[src/rtl/led_pwm_fader.sv]
// PWM dimmer with linear per-channel fades between the blinker's raw LED pattern and the pins.
// Latency: 1 cycle input register; a level change reaches the pins at the next PWM period start (+1 cycle).
// Backpressure: none; every input is sampled each cycle.
module led_pwm_fader #(
    parameter int                 N_LEDS              = 7,
    parameter int                 PWM_BITS            = 8,
    parameter int                 FADE_DIV            = 105_000,
    parameter logic [N_LEDS-1:0]  IN_ACTIVE_LOW_MASK  = 7'b0111111,
    parameter logic [N_LEDS-1:0]  OUT_ACTIVE_LOW_MASK = 7'b0111111
) (
    input  logic                clk,
    input  logic                rst,
    input  logic [N_LEDS-1:0]   i_led_raw,
    input  logic [PWM_BITS-1:0] i_max_level,
    input  logic                i_fade_en,
    output logic [N_LEDS-1:0]   o_led,
    output logic                o_busy
);

    localparam int PRE_W = (FADE_DIV > 1) ? $clog2(FADE_DIV) : 1;
    localparam logic [PRE_W-1:0]    PRE_LAST = PRE_W'(FADE_DIV - 1);
    localparam logic [PRE_W-1:0]    PRE_ONE  = PRE_W'(1);
    localparam logic [PWM_BITS-1:0] PWM_LAST = PWM_BITS'((2 ** PWM_BITS) - 2);
    localparam logic [PWM_BITS-1:0] PWM_ONE  = PWM_BITS'(1);

    logic [N_LEDS-1:0]   req_q;
    logic [PWM_BITS-1:0] pwm_cnt;
    logic [PRE_W-1:0]    pre_cnt;
    logic                fade_tick;
    logic [PWM_BITS-1:0] level        [N_LEDS];
    logic [PWM_BITS-1:0] active_level [N_LEDS];
    logic [PWM_BITS-1:0] target       [N_LEDS];
    logic [PWM_BITS-1:0] level_nxt    [N_LEDS];
    logic [N_LEDS-1:0]   lit_nxt;
    logic [N_LEDS-1:0]   lit_q;
    logic [N_LEDS-1:0]   diff;
    logic                busy_q;

    always_comb begin
        fade_tick = (pre_cnt == PRE_LAST);
        for (int i = 0; i < N_LEDS; i++) begin
            target[i]    = req_q[i] ? i_max_level : '0;
            diff[i]      = (level[i] != target[i]);
            lit_nxt[i]   = (pwm_cnt < active_level[i]);
            level_nxt[i] = level[i];
            // Fading steps one level per tick and can never overshoot the target.
            if (!i_fade_en) begin
                level_nxt[i] = target[i];
            end else if (fade_tick) begin
                if (level[i] < target[i]) begin
                    level_nxt[i] = level[i] + PWM_ONE;
                end else if (level[i] > target[i]) begin
                    level_nxt[i] = level[i] - PWM_ONE;
                end
            end
        end
    end

    always_ff @(posedge clk) begin
        if (rst) begin
            req_q   <= '0;
            pwm_cnt <= '0;
            pre_cnt <= '0;
            lit_q   <= '0;
            busy_q  <= 1'b0;
            for (int i = 0; i < N_LEDS; i++) begin
                level[i]        <= '0;
                active_level[i] <= '0;
            end
        end else begin
            req_q   <= i_led_raw ^ IN_ACTIVE_LOW_MASK;
            pwm_cnt <= (pwm_cnt == PWM_LAST) ? '0 : pwm_cnt + PWM_ONE;
            pre_cnt <= fade_tick ? '0 : pre_cnt + PRE_ONE;
            lit_q   <= lit_nxt;
            busy_q  <= |diff;
            for (int i = 0; i < N_LEDS; i++) begin
                level[i] <= level_nxt[i];
                // Shadow copy keeps the duty constant within one PWM period.
                if (pwm_cnt == '0) begin
                    active_level[i] <= level[i];
                end
            end
        end
    end

    assign o_led  = lit_q ^ OUT_ACTIVE_LOW_MASK;
    assign o_busy = busy_q;

endmodule
[config.mk]
export PLATFORM = asap7
export DESIGN_NAME = led_pwm_fader
export DESIGN_NICKNAME = d
export VERILOG_FILES = /design/src/rtl/led_pwm_fader.sv
export SDC_FILE = /design/constraint.sdc
export NUM_CORES = 1
export LEC_CHECK = 0
export CAP_MARGIN = 20
export CORE_ASPECT_RATIO = 1.25
export CORE_UTILIZATION = 58
export CORNER = BC
export CTS_CLUSTER_DIAMETER = 15
export DETAILED_ROUTE_END_ITERATION = 16
export DONT_BUFFER_PORTS = 1
export GPL_TIMING_DRIVEN = 0
export HOLD_SLACK_MARGIN = 3.0
export PLACE_DENSITY = 0.79
export SLEW_MARGIN = 15
export SYNTH_ARGS = -nofsm -noshare
export SYNTH_HDL_FRONTEND = slang
export SYNTH_SLANG_ARGS = --single-unit
[constraint.sdc]
# times in ps, capacitances in fF
create_clock -name clk -period 355 [get_ports clk]
set_input_delay 71 -clock clk [delete_from_list [all_inputs] [get_ports clk]]
set_output_delay 71 -clock clk [all_outputs]
set_load 1 [all_outputs]
# Word level (Yosys, flattened, before mapping)
# Memory sizes are Yosys's and may differ from the RTL's.
# Cells that the tools add are included.
# Widths: inputs -> output; s select.
# totals
ff_bits	40
in_bits	18
mem_count	2
output_inout_bits	8
mem_bits_rw	112
wordCells	128
# op_classes
add_sub_neg	16
magnitude_cmp	21
bitwise_logic	16
eq_ne	9
n_reduce_logical	4
n_mux	55
# memory_table
name	words	word_bits	rd	rd_ports_with_merged_regs	write_ports	line	source
active_level	7	8	7	0	7	31	logic [PWM_BITS-1:0] active_level [N_LEDS];
level	7	8	7	0	7	30	logic [PWM_BITS-1:0] level [N_LEDS];
# ops
cell	count
$mux 8	49
$lt 8x8->1	14
$add 8x1->8 const B	8
$gt 8x8->1	7
$ne 8x8->1	7
$sub 8x1->8 const B	7
$add 17x1->17 const B	1
$eq 17x17->1 const B	1
$or 1x1->1	14
$not 6->6	2
$eq 8x8->1 const B	1
$logic_not 8->1	1
$reduce_or 7->1	1
$mux 1	6
$reduce_or 2->1	2

# Logic depth before layout (Yosys ltp)
# Gate-level depths: netlist of run 1.
# depth
depth_word	7
depth_mapped	16
depth_no_buf	14

# Worst setup path after synthesis of run 1
# Ideal clock, no wire load.
# synth_timing
path_type	input to register
from	input port i_max_level[2]
to	memory level[5][6]
slack_ps	-19.3
stages	15
t_arrival_ps	359.0
required_ps	339.7
setup_time_ps	15.3
path_cell_list	BUFx3 BUFx2 AND3x1 AO221x1 AOI221x1 OAI21x1 INVx1 BUFx3 FAx1 INVx1 OR4x1 AO21x1 OA21x2 XNOR2x2 AO22x1
# synth_rtl
element	line	source
start, declared	14	input logic [PWM_BITS-1:0] i_max_level,
end, declared	30	

==> results.txt, run 1 <==
- Die Area: ~360 µm²
- Sequential cells were found to cover a little over a quarter of the synthesized design area.
- Share of the clock period used by the worst path after layout: between 90% and 100%
* First-pass detailed-route iteration total: 4
- Cell Pwr Density: ~12,000 nW/µm²
- Clock-pin slew was measured on the worst setup and hold paths at ~16 ps.
- The first global-routing pass estimated roughly 6.5 mm of wire.
- In the synthesized netlist the dominant register cell turns out to be DFFHQNx1_ASAP7_75t_R.
- TritonCTS built the clock tree.
* Distinct cells, synth: 48
- Leakage power: 0.119 µW
- The number of nets handed over by synthesis was 1,395.
- The worst register-to-register path ends at level[5][4].
* Fraction of layout instances using a drive strength above 1: between 30% and 40%
- Number of core rows: 70
- Core Region: between 200 and 300 µm²
* Vias per std cell: ~8.8
* Critical-path top delay cell: DFFHQNx1_ASAP7_75t_R
- The run finished with clean final reports.
* Portion of synthesized cell area occupied by the leading cell type: 26.4%
- Startpoint of the worst register-to-register path: req_q[5]
- IR analysis of the VDD net gives a maximum drop of between 6000 and 7000 µV.
- The HPWL after detailed placement is approximately 3.2 mm.
- Measured slew at the worst slew-check pin: between 70 and 80 ps
- After synthesis the cells add up to 168 µm².
* Max-slew violation total from the final report: 0
- Maximum number of pins on one net before global-route repair: 17
* Critical path startpoint category: register
- The worst hold path begins at i_led_raw[6].
- Dividing the synthesized area by the synthesized cell count gives around 0.12 µm².
- Maximum buffer depth of the clock tree: 2
- For this run, the post-layout net count is 1,438.
* Worst EP arrival: between 400 and 500 ps
- Once placement completed, the tool counted placed cells totaling 1,510.
* Total number of H-tree levels: 4
- At the end of routability-driven placement, the weighted congestion stood at 0.651.
* Via count of the first global-routing pass: 12,006
- Excluding fillers, the count of instances in the completed layout stands at ~1,600.
- Initial drt markers: 376
* Buffer cell driving the clock tree root: BUFx4_ASAP7_75t_R
- The clock drives about 150 sinks.
- Hold path endpoint: req_q[6]
- In this run the horizontal extent of the chip is approximately 17 µm.
- Cell type with the highest aggregate area in the netlist: DFFHQNx1_ASAP7_75t_R
- The worst hold path belongs to the class in -> reg.
* Gate count after technology mapping: approximately 1,400
* Internal reg-to-reg setup slack: 6 ps
* Critical path start-end classification: reg -> reg
- Worst endpoint required time: between 400 and 500 ps
- For this run, design rule violations remaining after detail routing come to 0.
- Worst r2r path cells: 15
- In this run the remaining antenna-violating nets after routing total 0.
* M4 WL: 566 µm
* Hold Path Depth: 1
- M3 WL post-DR: approximately 2.2 mm
- Clock tree skew after final layout: roughly 4.8 ps
- CP Capture Type: register
* Cell family with the largest share of critical-path delay: compound AO/OA/AOI/OAI gates
- Peak Freq: between 2000 and 3000 MHz
* Starting density of the core: approximately three fifths
* Global route total overflow: 0
- The largest single stage delay on the critical path is about 46 ps.
- After routing, the total negative slack on setup checks comes to 0 ps.
- TritonCTS created 17 clock buffers.
- After synthesis, the share of flip-flops with an asynchronous set or reset is 0%.
- Post-DR wirelength/cell: about 2.8 µm
* WL final: between 4 and 5 mm
* WP buf/inv: 4
- For the worst-skew pair, the clock arrives at the later sink with an insertion delay of around 65 ps.
- Number of synthesized register bits: between 150 and 200
- The library cell used most frequently in the layout, excluding fill and tap cells, is DFFHQNx1_ASAP7_75t_R.
- Counting I/O delays and the setup requirement, the final critical path takes 349 ps.
* Normalized max-slew margin: 77.5%
* Synth-to-Final Area Change: 7.35%
- The die is 21.0 µm tall.
- The detailed router put a total of 1.39 mm of wire on M2.
- The tool flagged a number of max-cap violations equal to 0.
- Pin placement for this block handled 26 I/O pins.
* GRT Overall Usage: 14.3%
- Leaving out fill and tap cells, the most frequent cells in the layout are DFFHQNx1_ASAP7_75t_R, OR3x1_ASAP7_75t_R, BUFx2_ASAP7_75t_R.
* Ant diodes: 0
* Setup violation total in the final timing report: 0
- The count of buffers added on input and output ports is 0.
- For this run, the number of Yosys warnings is 1.
- Ranking of synthesized cells by area: DFFHQNx1_ASAP7_75t_R, OR3x1_ASAP7_75t_R, XNOR2x2_ASAP7_75t_R, OAI21x1_ASAP7_75t_R, BUFx2_ASAP7_75t_R
- The hold violation total from the final report is 0.
- Largest driver fanout on the critical path: 10
* DR vias: between 10,000 and 15,000
- Number of inserted filler cells in the final layout: 1,494
- Ordered list of cells on the worst path: INVx1 > BUFx2 > AND3x1 > AO221x1 > AOI221x1 > OAI21x1 > INVx1 > BUFx6f > FAx1 > AND3x1 > OA211x2 > AO21x1 > XNOR2x2 > OA21x2 > NOR2x1
where the power goes:
part	internal [µW]	switching, µW
Combinational	365	362
Sequential	694	28.4
Clock	337	292
Total	1400	682
sequential cells by signal, indices dropped and copies added, names as in the netlist:
name and flops:
active_level 56, level 56, lit_q 7, o_busy 1
pre_cnt 17, pwm_cnt 8, req_q 7
cell type report:
cell class | instances | area (µm²) | share of cell area (%)
multi-input cells | 984 | 109 | 60.6
flip-flops and latches | 152 | 44.3 | 24.6
plain buffers | 124 | 9.90 | 5.49
inverters | 110 | 4.97 | 2.76
clock buffers | 23 | 4.14 | 2.29
well taps | 140 | 4.08 | 2.26
repair buffers | 24 | 2.01 | 1.12
clock inverters | 9 | 1.57 | 0.873
metrics by stage:
| step | worst slack (ps) | hold WS (ps) | power, µW | utilization (%) | area [µm²] |
|---|---|---|---|---|---|
| 3_5_place_dp | -34.6 | 42.4 | 1430 | 60.1 | 172 |
| 4_1_cts | 0.210 | 4.32 | 2050 | 62.4 | 179 |
| 6_report | 6.29 | 5.59 | 2080 | 62.9 | 180 |
| 3_3_place_gp | -34.4 | 42.2 | 1430 | 60.1 | 172 |
| 2_1_floorplan | -7.74 | 39.6 | 1360 | - | 168 |
| 5_1_grt | -0.281 | 3.45 | 2120 | 62.9 | 180 |
logic make-up (layout without fill, tap and decap cells):
family	after synthesis	after routing	share of synthesized area (%)
AO/OA/AOI/OAI	394	394	28.3
XOR/XNOR	74	74	7.10
adder cells (fa/ha/maj)	45	45	3.82
buffers and inverters	234	290	8.54
flip-flops	152	152	26.4
AND/OR/NAND/NOR	471	471	25.9
synthesized netlist by cell type (5+ instances only):
cell type	count
AO221x1_ASAP7_75t_R	11
OA22x2_ASAP7_75t_R	16
AND5x1_ASAP7_75t_R	10
NOR2x1_ASAP7_75t_R	50
AOI211x1_ASAP7_75t_R	16
OAI22x1_ASAP7_75t_R	5
NAND2x1_ASAP7_75t_R	53
AND4x1_ASAP7_75t_R	25
XOR2x2_ASAP7_75t_R	6
MAJx2_ASAP7_75t_R	38
OR3x1_ASAP7_75t_R	118
AND2x2_ASAP7_75t_R	48
OR4x1_ASAP7_75t_R	37
AOI221x1_ASAP7_75t_R	11
DFFHQNx1_ASAP7_75t_R	152
OAI21x1_ASAP7_75t_R	82
AND3x1_ASAP7_75t_R	72
OR5x1_ASAP7_75t_R	11
XNOR2x2_ASAP7_75t_R	64
INVx1_ASAP7_75t_R	105
AO32x1_ASAP7_75t_R	17
AO22x1_ASAP7_75t_R	14
FAx1_ASAP7_75t_R	7
BUFx2_ASAP7_75t_R	110
OA21x2_ASAP7_75t_R	61
NOR3x1_ASAP7_75t_R	6
AOI21x1_ASAP7_75t_R	15
OA211x2_ASAP7_75t_R	46
AO21x1_ASAP7_75t_R	76
BUFx3_ASAP7_75t_R	13
OA222x2_ASAP7_75t_R	10
OR2x2_ASAP7_75t_R	35
repair_timing:
item,in CTS,in global routing
setup buffers,4,14
endpoints found under the hold margin,6,0
pin swaps,4,10
setup endpoints to repair,4,10
hold buffers,6,0
resized for setup,1,12
layer usage:
metal  GRT usage, %  part of all wire, %
M3             30.9                   51
M2             30.0                   32
M7            0.189                 0.18
M6                0                0.092
M5             4.34                  4.2
M4             3.77                   13
worst max path at each step:
stage	to	slack, ps	from	cells after the start
2_1_floorplan	level[5][6]	-8	i_max_level[6]	15
3_3_place_gp	level[5][6]	-34	i_max_level[2]	15
4_1_cts	level[1][6]	0.2	level[1][1]	13
6_report	level[5][4]	6	req_q[5]	15
3_5_place_dp	level[5][6]	-35	i_max_level[2]	15
5_1_grt	level[5][4]	-0.3	req_q[5]	15
Note: power is estimated with default switching activity, not from simulation.
==> run 2, diff against run 1 <==
--- a/config.mk
+++ b/config.mk
@@ -14,7 +14,7 @@
 export DONT_BUFFER_PORTS = 1
 export GPL_TIMING_DRIVEN = 0
 export HOLD_SLACK_MARGIN = 3.0
-export PLACE_DENSITY = 0.79
+export PLACE_DENSITY = 0.75
 export SLEW_MARGIN = 15
 export SYNTH_ARGS = -nofsm -noshare
 export SYNTH_HDL_FRONTEND = slang
==> results.txt, run 2 (synthesis results as in run 1) <==
- The peak clock frequency supported by timing is 2860 MHz (-0.29%).
- The worst setup timing slack at the placement stage came to -36.8 ps (-2.18 ps).
- Unrepaired setup endpoints after global routing: no
* Insertion delay to the later sink of the worst-skew pair: 66 ps (about the same)
- Max-slew violation total from the final report: 0 (unchanged)
- Count of boundary I/O pins: 26 (unchanged)
* Fraction of layout instances using a drive strength above 1: 36.8% (-0.20 points)
- The power density over the cells was 12,100 nW/µm² (+5.4%).
- The sequential cell area was 44.3 µm² (unchanged).
* Area used by multi-input combinational logic: 109 µm² (unchanged)
* Clock-pin slew reported for the worst setup and hold paths after clock tree synthesis: 14 ps (about the same)
* Final Hold Violating Endpoints: 0 (unchanged)
* Global placement routability congestion: 0.628 (-3.5%)
* Net switching share of the total power: 31.9% (-0.96 points)
- Synth-to-Final Area Change: 7.82%
- Fraction of power consumed by sequential logic: 32.8% (-2.0 points)
- The number of levels in the clock H-tree came to 4 (unchanged).
- WL final: 4.55 mm (+4.2%)
- The via count of the first global-routing pass came to 12,041 (+0.29%).
* Initial drt markers: 384 (+2.1%)
- The cell internal power dissipation came to 1500 µW (+7.4%).
- Largest driver fanout on the critical path: 10 (unchanged)
- The transition time at the pin with the least slew margin was 73.1 ps (+1.21 ps).
* Final antenna-violating net count: 0 (unchanged)
- The power share of the clock group was 34.4% (+4.2 points).
- The shortest clock period the worst path allows after layout was 350 ps (+1.02 ps).
* Net switching power: 701 µW (+2.8%)
- Share of the clock period used by the worst path after layout: 98.5% (+0.29 points)
* Post-Place Cells: 1,510 (unchanged)
- Commonest non-fill, non-tap cell in the layout: DFFHQNx1_ASAP7_75t_R
- Core Region: 287 µm² (unchanged)
- The total global-route track usage is 15.0% (+0.67 points).
* Count of buffers inserted at the top-level ports: 0 (unchanged)
* First-pass detailed-route iteration total: 4 (unchanged)
* Maximum buffer depth of the clock tree: 2 (unchanged)
- Setup violation total in the final timing report: 0 (unchanged)
- DRC errors left: 0 (unchanged)
- Outcome: finished, final reports clean
- The total of max-cap violations came to 0 (unchanged).
- Hold Crit Class: in -> reg
* Starting density of the core: 58.6% (unchanged)
* Maximum number of pins on one net before global-route repair: 17 (unchanged)
- Global route total overflow: 0 (unchanged)
- CP Capture Type: register
- Die W: 17.2 µm (unchanged)
- The via count normalized by instance count came to 8.80 (-0.13%).
- Critical path startpoint category: register
- Die Area: 362 µm² (unchanged)
- Worst endpoint required time: 405 ps (-7 ps)
- The count of fill cells added during filler insertion is 1,521 (+1.8%).
* Proportion of power drawn by combinational gates: 32.8% (-2.2 points)
- Buffer cell driving the clock tree root: BUFx4_ASAP7_75t_R
- The first-pass GRT wire length is 6.68 mm (+2.9%).
- Setup tns final: 0 ps (unchanged)
- The final cell utilization of the core came to 63.2% (+0.28 points).
- The post-detailed-route wirelength per cell came to 2.91 µm (+4.4%).
- Clock tree from TritonCTS: built
- Filler-free cell count of the finished design: 1,563 (-0.19%)
- Normalized max-slew margin: 77.2% (-0.38 points)
* Die H: 21.0 µm (unchanged)
- Critical path start-end classification: reg -> reg
- The final worst setup slack came to 5.27 ps (-1.02 ps).
- Largest registers ranked by flip-flop count: active_level: 56 flops, level: 56 flops, pre_cnt: 17 flops
- DR vias: 13,757 (-0.32%)
- The largest clock skew in the final design came to 5.71 ps (+0.918 ps).
- Ant diodes: 0 (unchanged)
* Leakage power: 0.120 µW (+0.77%)
- The maximum resistive drop on vdd came to 5840 µV (-3.6%).
- Final-stage net count: 1,435 (-0.21%)
- The clock sink count is 152 (unchanged).
- The placed wire-length estimate after detailed placement came to 3.29 mm (+2.0%).
* CTS Buf Count: 17 (unchanged)
* Worst EP arrival: 400 ps (-6 ps)
* Number of core rows: 70 (unchanged)
- Commonest cells after routing, fill and taps aside: DFFHQNx1_ASAP7_75t_R, OR3x1_ASAP7_75t_R, BUFx2_ASAP7_75t_R
-- run 2: cell types whose count changed in the layout (fill, tap and decap cells not counted), sizes merged --
cell,delta
BUF,-3
-- run 2: worst max-delay path: stages, from the launching register on --
cell	delay (ps)
DFFHQNx1_ASAP7_75t_R	36
BUFx2_ASAP7_75t_R	25
XNOR2x2_ASAP7_75t_R	29
OR3x1_ASAP7_75t_R	20
AO21x1_ASAP7_75t_R	20
AO221x1_ASAP7_75t_R	29
NAND3x1_ASAP7_75t_R	24
INVx2_ASAP7_75t_R	21
FAx1_ASAP7_75t_R	32
XNOR2x2_ASAP7_75t_R	30
XNOR2x2_ASAP7_75t_R	21
NAND2x1_ASAP7_75t_R	5
OA211x2_ASAP7_75t_R	28
AOI211x1_ASAP7_75t_R	11
-- run 2: area by class of cell --
cell class / count / area share (%)
buffer: 124 / 5.41
clock buffer: 23 / 2.90
clock inverter: 9 / 0.909
inverter: 110 / 2.74
multi-input combinational: 984 / 60.4
sequential: 152 / 24.5
tap: 140 / 2.25
timing repair buffer: 21 / 0.957
-- run 2: final timing paths --
kind	startpoint	endpoint	slack [ps]	depth (start not counted)
worst max-delay path	level[6][6]	level[6][2]	5	13
worst min-delay path	i_led_raw[5]	req_q[5]	9	2
worst max register to register	level[6][6]	level[6][2]	5	13
worst min register to register	level[4][7]	active_level[4][7]	41	1
-- run 2: power by group through the flow --
stage	clock network, µW	logic, µW	registers (µW)
floorplan	0	626	739
global placement	0	688	743
detailed placement	0	691	743
CTS	755	700	723
global route	774	742	724
finish	757	721	722
-- run 2: metal layers --
layer | wire length (µm) | track usage (%) | share of wire [%] | up-vias
M1 | - | - | - | 4988
M2 | 1440 | 31.6 | 32 | 7434
M3 | 2310 | 32.2 | 51 | 1169
M4 | 615 | 4.39 | 14 | 156
M5 | 164 | 4.18 | 3.6 | 10
M6 | 12 | 0 | 0.26 | 0
M7 | 0 | 0 | 0 | -
-- run 2: what timing repair did --
item | in CTS | in global routing
setup buffers | 6 | 8
pin swaps | 4 | 8
hold endpoints to repair | 6 | 1
hold buffers | 6 | 1
endpoints found under the setup margin | 4 | 11
resized for setup | 1 | 7
-- run 2: stage by stage --
step | area [µm²] | hold slack, ps | power, µW
6_report | 181 | 8.90 | 2200
5_1_grt | 181 | 6.13 | 2240
4_1_cts | 180 | 5.10 | 2180
3_5_place_dp | 172 | 42.0 | 1430
3_3_place_gp | 172 | 42.2 | 1430
2_1_floorplan | 168 | 39.6 | 1360
==> run 3, diff against run 2 <==
--- a/config.mk
+++ b/config.mk
@@ -6,7 +6,7 @@
 export NUM_CORES = 1
 export LEC_CHECK = 0
 export CAP_MARGIN = 20
-export CORE_ASPECT_RATIO = 1.25
+export CORE_ASPECT_RATIO = 0.7
 export CORE_UTILIZATION = 58
 export CORNER = BC
 export CTS_CLUSTER_DIAMETER = 15
==> results.txt, run 3 (synthesis results as in run 1) <==
* Slack of the critical path: 5.83 ps (+0.566 ps)
- Count of buffers inserted at the top-level ports: 0 (unchanged)
* Global route total overflow: 0 (unchanged)
- Insertion delay to the later sink of the worst-skew pair: 67 ps (about the same)
- The peak clock frequency supported by timing is 2860 MHz (+0.16%).
- The total of max-cap violations came to 0 (unchanged).
- The arrival time reported for the critical path endpoint is 400 ps (about the same).
* Commonest non-fill, non-tap cell in the layout: DFFHQNx1_ASAP7_75t_R
- The power density over the cells is 12,400 nW/µm² (+2.3%).
- The floorplan die height came to 16.2 µm (-23%).
- DR vias: 14,278 (+3.8%)
- The hold violation total from the final report was 0 (unchanged).
* Initial drt markers: 427 (+11%)
* Fraction of layout instances using a drive strength above 1: 37.0% (+0.20 points)
- The top-level I/O count came to 26 (unchanged).
* Outcome: finished, final reports clean
* Total number of H-tree levels: 4 (unchanged)
- Worst-case setup slack after placement: -38.7 ps (-1.86 ps)
* Largest registers ranked by flip-flop count: active_level: 56 flops, level: 56 flops, pre_cnt: 17 flops
* Commonest cells after routing, fill and taps aside: DFFHQNx1_ASAP7_75t_R, OR3x1_ASAP7_75t_R, BUFx2_ASAP7_75t_R
* Hold path endpoint: req_q[1]
* Largest driver fanout on the critical path: 10 (unchanged)
* Normalized max-slew margin: 76.5% (-0.67 points)
- The number of routed nets with antenna violations is 0 (unchanged).
* Clock sink total: 152 (unchanged)
- Internal reg-to-reg setup slack: 6 ps (about the same)
* Shortest period the worst path allows: 349 ps (-0.566 ps)
- The worst hold path cell count is 2 (unchanged).
* Clock tree from TritonCTS: built
- The total iterations of the first detailed-routing run is 4 (unchanged).
- DRC errors left: 0 (unchanged)
- Via count of the first global-routing pass: 11,700 (-2.8%)
* Share of the clock period used by the worst path after layout: 98.4% (-0.16 points)
* Buffer cell driving the clock tree root: BUFx4_ASAP7_75t_R
- Setup tns final: 0 ps (unchanged)
- The first-pass GRT wire length came to 6.81 mm (+1.9%).
- The die extent in x came to 22.3 µm (+30%).
* Measured slew at the worst slew-check pin: 75.2 ps (+2.13 ps)
- The largest clock skew in the final design came to 5.01 ps (-0.696 ps).
* Endpoint of the lowest-slack register-to-register path: level[1][6]
- The worst slack on hold paths came to 8.73 ps (-0.172 ps).
- The depth of the worst register-to-register path was 13 (unchanged).
* Global placement routability congestion: 0.620 (-1.2%)
- The required arrival time at the worst endpoint came to 406 ps (about the same).
- Startpoint of the worst register-to-register path: level[1][0]
- Max-slew violation total from the final report: 0 (unchanged)
* Die Area: 363 µm² (+0.18%)
- The min-delay analysis places its worst path in the category in -> reg.
* Maximum buffer depth of the clock tree: 2 (unchanged)
- The worst setup path is captured at a register.
- The number of rows created at floorplan was 52 (-26%).
* Starting density of the core: 59.0% (+0.35 points)
* Critical path start-end classification: reg -> reg
* Setup violation total in the final timing report: 0 (unchanged)
* Number of inserted filler cells in the final layout: 1,490 (-2.0%)
- The total leakage power was 0.121 µW (+0.95%).
- The largest net degree at the start of global routing came to 17 (unchanged).
- Dpl hpwl: 3.41 mm (+3.7%)
* Synth-to-Final Area Change: 7.36%
* Utilization after layout: 63.3% (+0.11 points)
- The floorplan core area is 285 µm² (-0.60%).
- The total global-route track usage is 15.3% (+0.30 points).
- STA classifies the critical path startpoint as a register.
- The CTS clock-pin slew for the worst setup and hold paths came to 14 ps (about the same).
- Final-stage net count: 1,438 (+0.21%)
* WL final: 4.69 mm (+3.2%)
* Critical hold path startpoint: i_led_raw[1]
* Vias per std cell: 9.33 (+6.0%)
* Ant diodes: 0 (unchanged)
* CTS Buf Count: 17 (unchanged)
- The post-detailed-route wirelength per cell came to 3.07 µm (+5.4%).
* Max VDD drop: 8150 µV (+40%)
## run 3: changes by cell type in the layout (fill, tap and decap cells not counted)
cell,before,now
BUFx12_ASAP7_75t_R,2,3
BUFx2_ASAP7_75t_R,107,105
BUFx24_ASAP7_75t_R,3,4
BUFx3_ASAP7_75t_R,33,34
BUFx6f_ASAP7_75t_R,4,8
CKINVDCx5p33_ASAP7_75t_R,2,0
CKINVDCx6p67_ASAP7_75t_R,1,0
INVx1_ASAP7_75t_R,104,103
INVx2_ASAP7_75t_R,4,5
INVx5_ASAP7_75t_R,2,4
INVx8_ASAP7_75t_R,1,0
## run 3: metrics by stage
stage	cells	power, µW	area, µm²
after floorplan	1370	1360	168
after global routing	1530	2280	180
final	1530	2240	180
after global placement	1474	1430	171
after CTS	1516	2210	179
after detailed placement	1474	1440	171
## run 3: worst max path at each step
stage                               from  depth (start not counted)          end
after floorplan           i_max_level[6]                         15  level[5][6]
final                        level[1][0]                         13  level[1][6]
after detailed placement  i_max_level[2]                         15  level[5][6]
after global placement    i_max_level[2]                         15  level[5][6]
after global routing         level[2][0]                         15  level[2][4]
after CTS                    level[6][1]                         13  level[6][2]
## run 3: where the power goes
part | internal [µW] | switching, µW
Clock | 492 | 293
Combinational | 364 | 369
Sequential | 694 | 29.0
## run 3: critical path: stages, from the launching register on
cell and delay, ps:
DFFHQNx1_ASAP7_75t_R 41, BUFx6f_ASAP7_75t_R 19, OA211x2_ASAP7_75t_R 31, OA221x2_ASAP7_75t_R 23, OA21x2_ASAP7_75t_R 17, OR5x2_ASAP7_75t_R 41
NAND2x2_ASAP7_75t_R 17, INVx4_ASAP7_75t_R 12, FAx1_ASAP7_75t_R 26, INVx1_ASAP7_75t_R 19, OR4x1_ASAP7_75t_R 28, AO32x1_ASAP7_75t_R 25
XNOR2x2_ASAP7_75t_R 20, OAI22x1_ASAP7_75t_R 10
## run 3: timing repair
item,in CTS,in global routing
endpoints found under the hold margin,7,0
gates resized for setup,2,15
setup buffers,3,14
pin swaps,5,10
hold buffers,7,0
endpoints found under the setup margin,5,13
## run 3: layer usage
layer  vias to the layer above  track usage, %  wire length (µm)  part of all wire, %
M1                        4994               -                 -                    -
M2                        7565            37.6              1630                   35
M3                        1561            28.3              2080                   44
M4                         152            6.04               864                   18
M5                           6            2.45               103                  2.2
M6                           0               0                 5                 0.11
M7                           -               0                 0                    0
## run 3: final cells by class
cell class | instances | area (µm²) | area share [%]
clock buffer | 25 | 5.89 | 3.26
tap | 104 | 3.03 | 1.68
inverter | 110 | 4.97 | 2.75
multi-input combinational | 984 | 109 | 60.6
sequential | 152 | 44.3 | 24.6
timing repair buffer | 24 | 2.00 | 1.11
buffer | 124 | 10.1 | 5.60
clock inverter | 7 | 0.714 | 0.396
